$ cat src/rtl/rv32_pkg.sv
// Shared RV32I decode definitions: ALU operation codes, major opcodes,
// immediate format selector and the decoded control word.
package rv32_pkg;

    localparam logic [5:0] ALU_ADD   = 6'h00;
    localparam logic [5:0] ALU_SUB   = 6'h01;
    localparam logic [5:0] ALU_SLL   = 6'h02;
    localparam logic [5:0] ALU_SLT   = 6'h03;
    localparam logic [5:0] ALU_SLTU  = 6'h04;
    localparam logic [5:0] ALU_XOR   = 6'h05;
    localparam logic [5:0] ALU_SRL   = 6'h06;
    localparam logic [5:0] ALU_SRA   = 6'h07;
    localparam logic [5:0] ALU_OR    = 6'h08;
    localparam logic [5:0] ALU_AND   = 6'h09;
    localparam logic [5:0] ALU_ADDI  = 6'h0A;
    localparam logic [5:0] ALU_SLLI  = 6'h0B;
    localparam logic [5:0] ALU_SLTI  = 6'h0C;
    localparam logic [5:0] ALU_SLTIU = 6'h0D;
    localparam logic [5:0] ALU_XORI  = 6'h0E;
    localparam logic [5:0] ALU_SRLI  = 6'h0F;
    localparam logic [5:0] ALU_ORI   = 6'h10;
    localparam logic [5:0] ALU_ANDI  = 6'h11;
    localparam logic [5:0] ALU_LUI   = 6'h12;
    localparam logic [5:0] ALU_SB    = 6'h17;
    localparam logic [5:0] ALU_SH    = 6'h18;
    localparam logic [5:0] ALU_SW    = 6'h19;
    localparam logic [5:0] ALU_BEQ   = 6'h1A;
    localparam logic [5:0] ALU_BNE   = 6'h1B;
    localparam logic [5:0] ALU_BLT   = 6'h1C;
    localparam logic [5:0] ALU_BGE   = 6'h1D;

    localparam logic [6:0] OP_R      = 7'b0110011;
    localparam logic [6:0] OP_I      = 7'b0010011;
    localparam logic [6:0] OP_LOAD   = 7'b0000011;
    localparam logic [6:0] OP_STORE  = 7'b0100011;
    localparam logic [6:0] OP_BRANCH = 7'b1100011;
    localparam logic [6:0] OP_LUI    = 7'b0110111;

    typedef enum logic [1:0] {
        IMM_I,
        IMM_S,
        IMM_B,
        IMM_U
    } imm_fmt_e;

    typedef struct packed {
        logic [5:0]  alu_cntrl;
        logic [4:0]  rs1;
        logic [4:0]  rs2;
        logic [4:0]  rd;
        logic [31:0] imm_val;
        logic [4:0]  shift_amount;
        logic        reg_we;
        logic        mem_rd;
        logic        mem_wr;
        logic        is_branch;
        logic        illegal;
    } decode_t;

endpackage

$ cat src/rtl/imm_gen.sv
// Immediate extraction for the I, S, B and U formats. U immediates stay
// unshifted because the ALU applies the <<12 itself.
module imm_gen
    import rv32_pkg::*;
(
    input  logic [31:0] instr,
    input  imm_fmt_e    fmt,
    output logic [31:0] imm
);

    logic signed [11:0] imm_i;
    logic signed [11:0] imm_s;
    logic signed [12:0] imm_b;

    always_comb begin
        imm_i = instr[31:20];
        imm_s = {instr[31:25], instr[11:7]};
        imm_b = {instr[31], instr[7], instr[30:25], instr[11:8], 1'b0};
        imm   = '0;
        case (fmt)
            IMM_I: imm = 32'(imm_i);
            IMM_S: imm = 32'(imm_s);
            IMM_B: imm = 32'(imm_b);
            IMM_U: imm = {12'b0, instr[31:12]};
            default: imm = '0;
        endcase
    end

endmodule

$ cat src/rtl/instr_decoder.sv
// RV32I decode stage: combinational decode into a control word, held in a
// one-entry output register with valid/ready handshake, flush and counter.
module instr_decoder
    import rv32_pkg::*;
#(
    parameter int XLEN  = 32,
    parameter int CNT_W = 32
) (
    input  logic             clk,
    input  logic             rst,
    input  logic             flush,
    input  logic             in_valid,
    output logic             in_ready,
    input  logic [31:0]      in_instr,
    input  logic [XLEN-1:0]  in_pc,
    output logic             out_valid,
    input  logic             out_ready,
    output logic [XLEN-1:0]  out_pc,
    output logic [5:0]       alu_cntrl,
    output logic [4:0]       rs1,
    output logic [4:0]       rs2,
    output logic [4:0]       rd,
    output logic [XLEN-1:0]  imm_val,
    output logic [4:0]       shift_amount,
    output logic             reg_we,
    output logic             mem_rd,
    output logic             mem_wr,
    output logic             is_branch,
    output logic             illegal,
    output logic [CNT_W-1:0] decode_count
);

    logic [6:0]  opcode;
    logic [2:0]  funct3;
    logic [6:0]  funct7;
    imm_fmt_e    fmt;
    logic [31:0] imm;
    logic        legal;
    decode_t     dec;

    assign opcode = in_instr[6:0];
    assign funct3 = in_instr[14:12];
    assign funct7 = in_instr[31:25];

    imm_gen u_imm_gen (
        .instr (in_instr),
        .fmt   (fmt),
        .imm   (imm)
    );

    always_comb begin
        dec   = '0;
        fmt   = IMM_I;
        legal = 1'b0;
        case (opcode)
            OP_R: begin
                legal = 1'b1;
                if (funct7 == 7'b0000000) begin
                    case (funct3)
                        3'd0: dec.alu_cntrl = ALU_ADD;
                        3'd1: dec.alu_cntrl = ALU_SLL;
                        3'd2: dec.alu_cntrl = ALU_SLT;
                        3'd3: dec.alu_cntrl = ALU_SLTU;
                        3'd4: dec.alu_cntrl = ALU_XOR;
                        3'd5: dec.alu_cntrl = ALU_SRL;
                        3'd6: dec.alu_cntrl = ALU_OR;
                        default: dec.alu_cntrl = ALU_AND;
                    endcase
                end else if (funct7 == 7'b0100000 && funct3 == 3'd0) begin
                    dec.alu_cntrl = ALU_SUB;
                end else if (funct7 == 7'b0100000 && funct3 == 3'd5) begin
                    dec.alu_cntrl = ALU_SRA;
                end else begin
                    legal = 1'b0;
                end
                dec.rs1 = in_instr[19:15];
                dec.rs2 = in_instr[24:20];
                dec.rd  = in_instr[11:7];
                dec.reg_we = 1'b1;
            end
            OP_I: begin
                legal = 1'b1;
                case (funct3)
                    3'd0: dec.alu_cntrl = ALU_ADDI;
                    3'd2: dec.alu_cntrl = ALU_SLTI;
                    3'd3: dec.alu_cntrl = ALU_SLTIU;
                    3'd4: dec.alu_cntrl = ALU_XORI;
                    3'd6: dec.alu_cntrl = ALU_ORI;
                    3'd7: dec.alu_cntrl = ALU_ANDI;
                    3'd1: dec.alu_cntrl = ALU_SLLI;
                    default: dec.alu_cntrl = ALU_SRLI;
                endcase
                // Shift-immediates carry funct7 in the upper immediate bits; SRAI is unsupported.
                if (funct3 == 3'd1 || funct3 == 3'd5) begin
                    dec.shift_amount = in_instr[24:20];
                    legal = (funct7 == 7'b0000000);
                end
                dec.rs1    = in_instr[19:15];
                dec.rd     = in_instr[11:7];
                dec.imm_val = imm;
                dec.reg_we = 1'b1;
            end
            OP_LOAD: begin
                legal         = (funct3 == 3'd2);
                dec.alu_cntrl = ALU_ADDI;
                dec.rs1       = in_instr[19:15];
                dec.rd        = in_instr[11:7];
                dec.imm_val   = imm;
                dec.mem_rd    = 1'b1;
                dec.reg_we    = 1'b1;
            end
            OP_STORE: begin
                fmt   = IMM_S;
                legal = 1'b1;
                case (funct3)
                    3'd0: dec.alu_cntrl = ALU_SB;
                    3'd1: dec.alu_cntrl = ALU_SH;
                    3'd2: dec.alu_cntrl = ALU_SW;
                    default: legal = 1'b0;
                endcase
                dec.rs1     = in_instr[19:15];
                dec.rs2     = in_instr[24:20];
                dec.imm_val = imm;
                dec.mem_wr  = 1'b1;
            end
            OP_BRANCH: begin
                fmt   = IMM_B;
                legal = 1'b1;
                case (funct3)
                    3'd0: dec.alu_cntrl = ALU_BEQ;
                    3'd1: dec.alu_cntrl = ALU_BNE;
                    3'd4: dec.alu_cntrl = ALU_BLT;
                    3'd5: dec.alu_cntrl = ALU_BGE;
                    default: legal = 1'b0;
                endcase
                dec.rs1       = in_instr[19:15];
                dec.rs2       = in_instr[24:20];
                dec.imm_val   = imm;
                dec.is_branch = 1'b1;
            end
            OP_LUI: begin
                fmt           = IMM_U;
                legal         = 1'b1;
                dec.alu_cntrl = ALU_LUI;
                dec.rd        = in_instr[11:7];
                dec.imm_val   = imm;
                dec.reg_we    = 1'b1;
            end
            default: legal = 1'b0;
        endcase
        // An illegal word carries nothing but the flag, so execute has no side effects.
        if (!legal) begin
            dec         = '0;
            dec.illegal = 1'b1;
        end
    end

    // Output register stage
    logic             out_valid_q, out_valid_d;
    decode_t          dec_q, dec_d;
    logic [XLEN-1:0]  pc_q, pc_d;
    logic [CNT_W-1:0] count_q, count_d;
    logic             accept;
    logic             out_fire;

    assign in_ready = !out_valid_q || out_ready;
    assign accept   = in_valid && in_ready && !flush;
    assign out_fire = out_valid_q && out_ready;

    always_comb begin
        out_valid_d = out_valid_q;
        dec_d       = dec_q;
        pc_d        = pc_q;
        count_d     = count_q + CNT_W'(out_fire);
        if (flush) begin
            out_valid_d = 1'b0;
        end else if (in_ready) begin
            out_valid_d = in_valid;
        end
        if (accept) begin
            dec_d = dec;
            pc_d  = in_pc;
        end
    end

    always_ff @(posedge clk) begin
        if (rst) begin
            out_valid_q <= 1'b0;
            dec_q       <= '0;
            pc_q        <= '0;
            count_q     <= '0;
        end else begin
            out_valid_q <= out_valid_d;
            dec_q       <= dec_d;
            pc_q        <= pc_d;
            count_q     <= count_d;
        end
    end

    assign out_valid    = out_valid_q;
    assign out_pc       = pc_q;
    assign alu_cntrl    = dec_q.alu_cntrl;
    assign rs1          = dec_q.rs1;
    assign rs2          = dec_q.rs2;
    assign rd           = dec_q.rd;
    assign imm_val      = XLEN'(dec_q.imm_val);
    assign shift_amount = dec_q.shift_amount;
    assign reg_we       = dec_q.reg_we;
    assign mem_rd       = dec_q.mem_rd;
    assign mem_wr       = dec_q.mem_wr;
    assign is_branch    = dec_q.is_branch;
    assign illegal      = dec_q.illegal;
    assign decode_count = count_q;

endmodule

$ cat config.mk
export PLATFORM = ihp-sg13g2
export DESIGN_NAME = instr_decoder
export DESIGN_NICKNAME = d
export VERILOG_FILES = /design/src/rtl/rv32_pkg.sv /design/src/rtl/imm_gen.sv /design/src/rtl/instr_decoder.sv
export SDC_FILE = /design/constraint.sdc
export NUM_CORES = 1
export LEC_CHECK = 0
export BUFFER_PORTS_ARGS = -buffer_cell sg13g2_buf_1
export CAP_MARGIN = 15
export CORE_MARGIN = 20
export CORE_UTILIZATION = 35
export DETAILED_ROUTE_END_ITERATION = 10
export GPL_TIMING_DRIVEN = 0
export PLACE_DENSITY = 0.55
export SYNTH_ARGS = -nofsm -noshare
export SYNTH_HDL_FRONTEND = slang
export SYNTH_SLANG_ARGS = --single-unit
$ cat constraint.sdc
create_clock -name clk -period 2 [get_ports clk]
set_clock_uncertainty 0.15 [all_clocks]
set_input_delay 0.4 -clock clk [delete_from_list [all_inputs] [get_ports clk]]
set_output_delay 0.4 -clock clk [all_outputs]
set_load 0.05 [all_outputs]
==> flow_summary.json <==
{
  "run_status": "finished, violations left",
  "failed_checks": "max-fanout violations",
  "crit_arrival_ps": 2010,
  "taps": 0,
  "fp.dieW_microns": 216,
  "start_kind": "primary input",
  "cts_buffers": 49,
  "crit_path_max_fanout": 8,
  "power_density_nw_per_um2": 463,
  "post-route-period-util": 0.960,
  "hold_fails_final_rpt": 0,
  "worst_ep_required_time_ps": 2090,
  "detail_route.drc_violations": 0,
  "ctsRootBufferMaster": "buf_8",
  "track_usage": 0.0846,
  "postSynth.topFlopCell": "dfrbpq_1",
  "setup_viol": 0,
  "fmax_mhz": 521,
  "layout.cells.non_filler": 1078,
  "row_count": 45,
  "p_sw_uw": 1260,
  "io_pins": 198,
  "cellLeakagePower_uw": 0.987,
  "path_common_cell": "buf_1",
  "first_pass_grt_wire_length_microns": 43600,
  "rsz0062_at_grt": "no",
  "finalWeightedCongestion": 0.552,
  "max-clock-path-buffers": 3,
  "clock_network_latency_to_the_later_pin_of_the_worst_skew_pair_ps": 370,
  "rr_endpoint": "decode_count[24]",
  "antenna-diode-count": 0,
  "nFillCells": 1840,
  "drv.max_cap_violation_count": 0,
  "hp-start": "in_pc[10]",
  "synth_sequential_area_ratio": 0.526,
  "areaGrowthSynthToFinish_pct": 38.6,
  "hp-class": "in2reg",
  "worstPathCellList": "dlygate4sd3_1 > buf_1 > nor3_1 > buf_4 > buf_1 > buf_1 > buf_1 > nand4_1 > a21oi_1",
  "drv_fanout": 1,
  "drt_wl_total_microns": 29300,
  "grt-ovfl-total": 0,
  "max-vdd-ir-drop_mv": 9.94,
  "dp_hpwl_microns": 23600,
  "reg2reg_slack_ps": 170,
  "grt_antenna_before_repair": 0,
  "syn_avg_cell_area_sq_um": 16.3,
  "nNetsFinal": 1137,
  "timing.critical_path.slowest_stage_cell": "dlygate4sd3_1",
  "path_clk_slew_ps": 20,
  "worstReg2RegStart": "decode_count[0]",
  "p_int_uw": 5690,
  "drt_first_iter_violations": 274,
  "initial_utilization": 0.363,
  "num_vias": 5739,
  "number_of_cell_instances_on_the_worst_register_to_register_path": 8,
  "final_antenna_net_count": 0,
  "worstMarginPinSlew_ps": 506,
  "hold_path_end": "out_pc[10]",
  "post_syn_area_sq_um": 10800,
  "peak_per_stage_delay_on_the_critical_path_ps": 380,
  "drt-vias-per-instance": 5.32,
  "cts_max_level": 5,
  "worst_hold_path.num_cells": 3,
  "critical_path_class": "in2reg",
  "number_of_cells_after_detailed_placement": 1015,
  "drt_pass1_iterations": 5,
  "clockPowerShare": 0.482,
  "die-area_sq_um": 46500,
  "place.port_buffers": 193,
  "seq_power_share": 0.462,
  "placeableCoreArea_sq_um": 29800,
  "die_height_microns": 216,
  "synth.lib_cells_used.distinct": 33,
  "yosys_register_bits": 116,
  "comb_power_share": 0.056,
  "total_of_warnings_raised_by_yosys": 1,
  "route.detailed.wl_per_inst_microns": 27.2,
  "finalMaxSlewViolations": 0,
  "power.switching_fraction": 0.181,
  "slew_headroom": 0.798,
  "cts_tree": "built",
  "cts_num_sinks": 116,
  "layout-drive-gt1-share": 0.0770,
  "finalWorstPathRequiredPeriod_ps": 1920,
  "grt_pass1_vias": 6021,
  "grt_max_degree": 17,
  "cp_endpoint_kind": "flop",
  "syn-instance-count": 663,
  "finalPower_uw": 6940
}
[through the flow]
| stage | utilization | hold slack, ps | setup TNS, ps | area (sq um) | setup WS, ps |
|---|---|---|---|---|---|
| floorplan | - | 256 | 0 | 11600 | 363 |
| global placement | 0.438 | 128 | -78.9 | 13000 | -29.8 |
| detailed placement | 0.448 | 130 | -14440 | 13400 | -627 |
| CTS | 0.502 | 16.7 | 0 | 14900 | 16.5 |
| global route | 0.503 | 2.41 | 0 | 15000 | 3.34 |
| finish | 0.503 | 43.0 | 0 | 15000 | 79.4 |
[layout make-up]
cell class / count / area, sq um / area share
sequential: 116 / 5680 / 0.379
multi-input combinational: 465 / 4420 / 0.295
timing repair buffer: 239 / 1760 / 0.117
clock buffer: 49 / 1500 / 0.100
tie: 117 / 849 / 0.0567
buffer: 63 / 613 / 0.0409
inverter: 17 / 92.5 / 0.00618
clock inverter: 12 / 65.3 / 0.00436
[registers in the layout, summed over array words and instances (netlist names)]
register	count
decode_count	32
out_pc	32
imm_val	21
alu_cntrl	5
rd	5
rs1	5
rs2	5
shift_amount	5
illegal	1
is_branch	1
mem_rd	1
mem_wr	1
out_valid	1
reg_we	1
[cell families after synthesis]
group | Yosys count | share of synthesized area
other | 2 | 0.00134
xor gates and xnor gates | 35 | 0.0470
muxes | 4 | 0.00672
AOI/OAI and AO/OA | 120 | 0.105
DFF | 116 | 0.526
and+or+nand+nor | 306 | 0.249
buffers and inverters | 80 | 0.0653
[cell usage after synthesis (all sizes together) (13+ instances only)]
| cell | count | area [sq um] |
|---|---|---|
| a21oi | 79 | 728 |
| nand2 | 128 | 929 |
| xnor2 | 19 | 276 |
| nor3 | 13 | 132 |
| dfrbpq | 116 | 5680 |
| nand4 | 36 | 392 |
| buf | 63 | 613 |
| nor2 | 61 | 443 |
| o21ai | 28 | 254 |
| inv | 17 | 92.5 |
| xor2 | 16 | 232 |
| nand3 | 16 | 145 |
[routing by layer]
| metal | up-vias | GRT usage | wire length, microns |
|---|---|---|---|
| Metal1 | 3056 | - | - |
| Metal2 | 2603 | 0.218 | 16200 |
| Metal3 | 80 | 0.129 | 12400 |
| Metal4 | 0 | 0.000958 | 691 |
| Metal5 | - | 0 | 0 |
[timing repair]
| action | CTS | global route |
|---|---|---|
| hold buffers | 0 | 1 |
| setup buffers | 1 | 0 |
| resized for setup | 2 | 5 |
| endpoints found under the hold margin | 0 | 1 |
| endpoints found under the setup margin | 17 | 17 |
| pin swaps | 2 | 4 |
[layout by cell type (no fill, tap or decap), drive strengths merged]
cell type    Yosys  layout
mux2             4       4
xor2            16      16
nor4            10      10
nand2          128     128
nand4           36      36
and4             5       5
a21oi           79      79
nand3b           5       5
a221oi           3       3
nand3           16      16
nor2            61      61
dfrbpq         116     116
or4              3       3
dlygate4sd3      0       1
o21ai           28      28
tielo            1       1
xnor2           19      19
or3              4       4
nand2b           8       8
and3             5       5
tiehi            1     116
buf             63     350
and2             9       9
inv             17      29
nor2b            3       3
nor3            13      13
a22oi           10      10
[critical path: cells and delay by family]
family	cells	cell delay, ps
simple gates	2	350
compound gates	1	120
buf+inv	6	1120
[worst max path at each step]
| stage | startpoint | endpoint | slack (ps) | cells after the start |
|---|---|---|---|---|
| 3_3_place_gp | in_instr[2] | rs1[3] | -30 | 10 |
| 5_1_grt | in_instr[3] | imm_val[11] | 3 | 12 |
| 2_1_floorplan | decode_count[0] | decode_count[16] | 360 | 7 |
| 4_1_cts | in_instr[3] | rs1[2] | 20 | 13 |
| 6_report | flush | rs1[2] | 80 | 9 |
| 3_5_place_dp | in_instr[3] | rs1[2] | -630 | 13 |
[power groups by stage]
stage,clock [uW],combinational [uW],sequential (uW)
after detailed placement,0,385,3230
after global placement,0,363,3230
final,3350,389,3210
after CTS,3380,387,3210
after global routing,3520,429,3210
after floorplan,0,172,3300
Power figures use the tool's default switching activity.
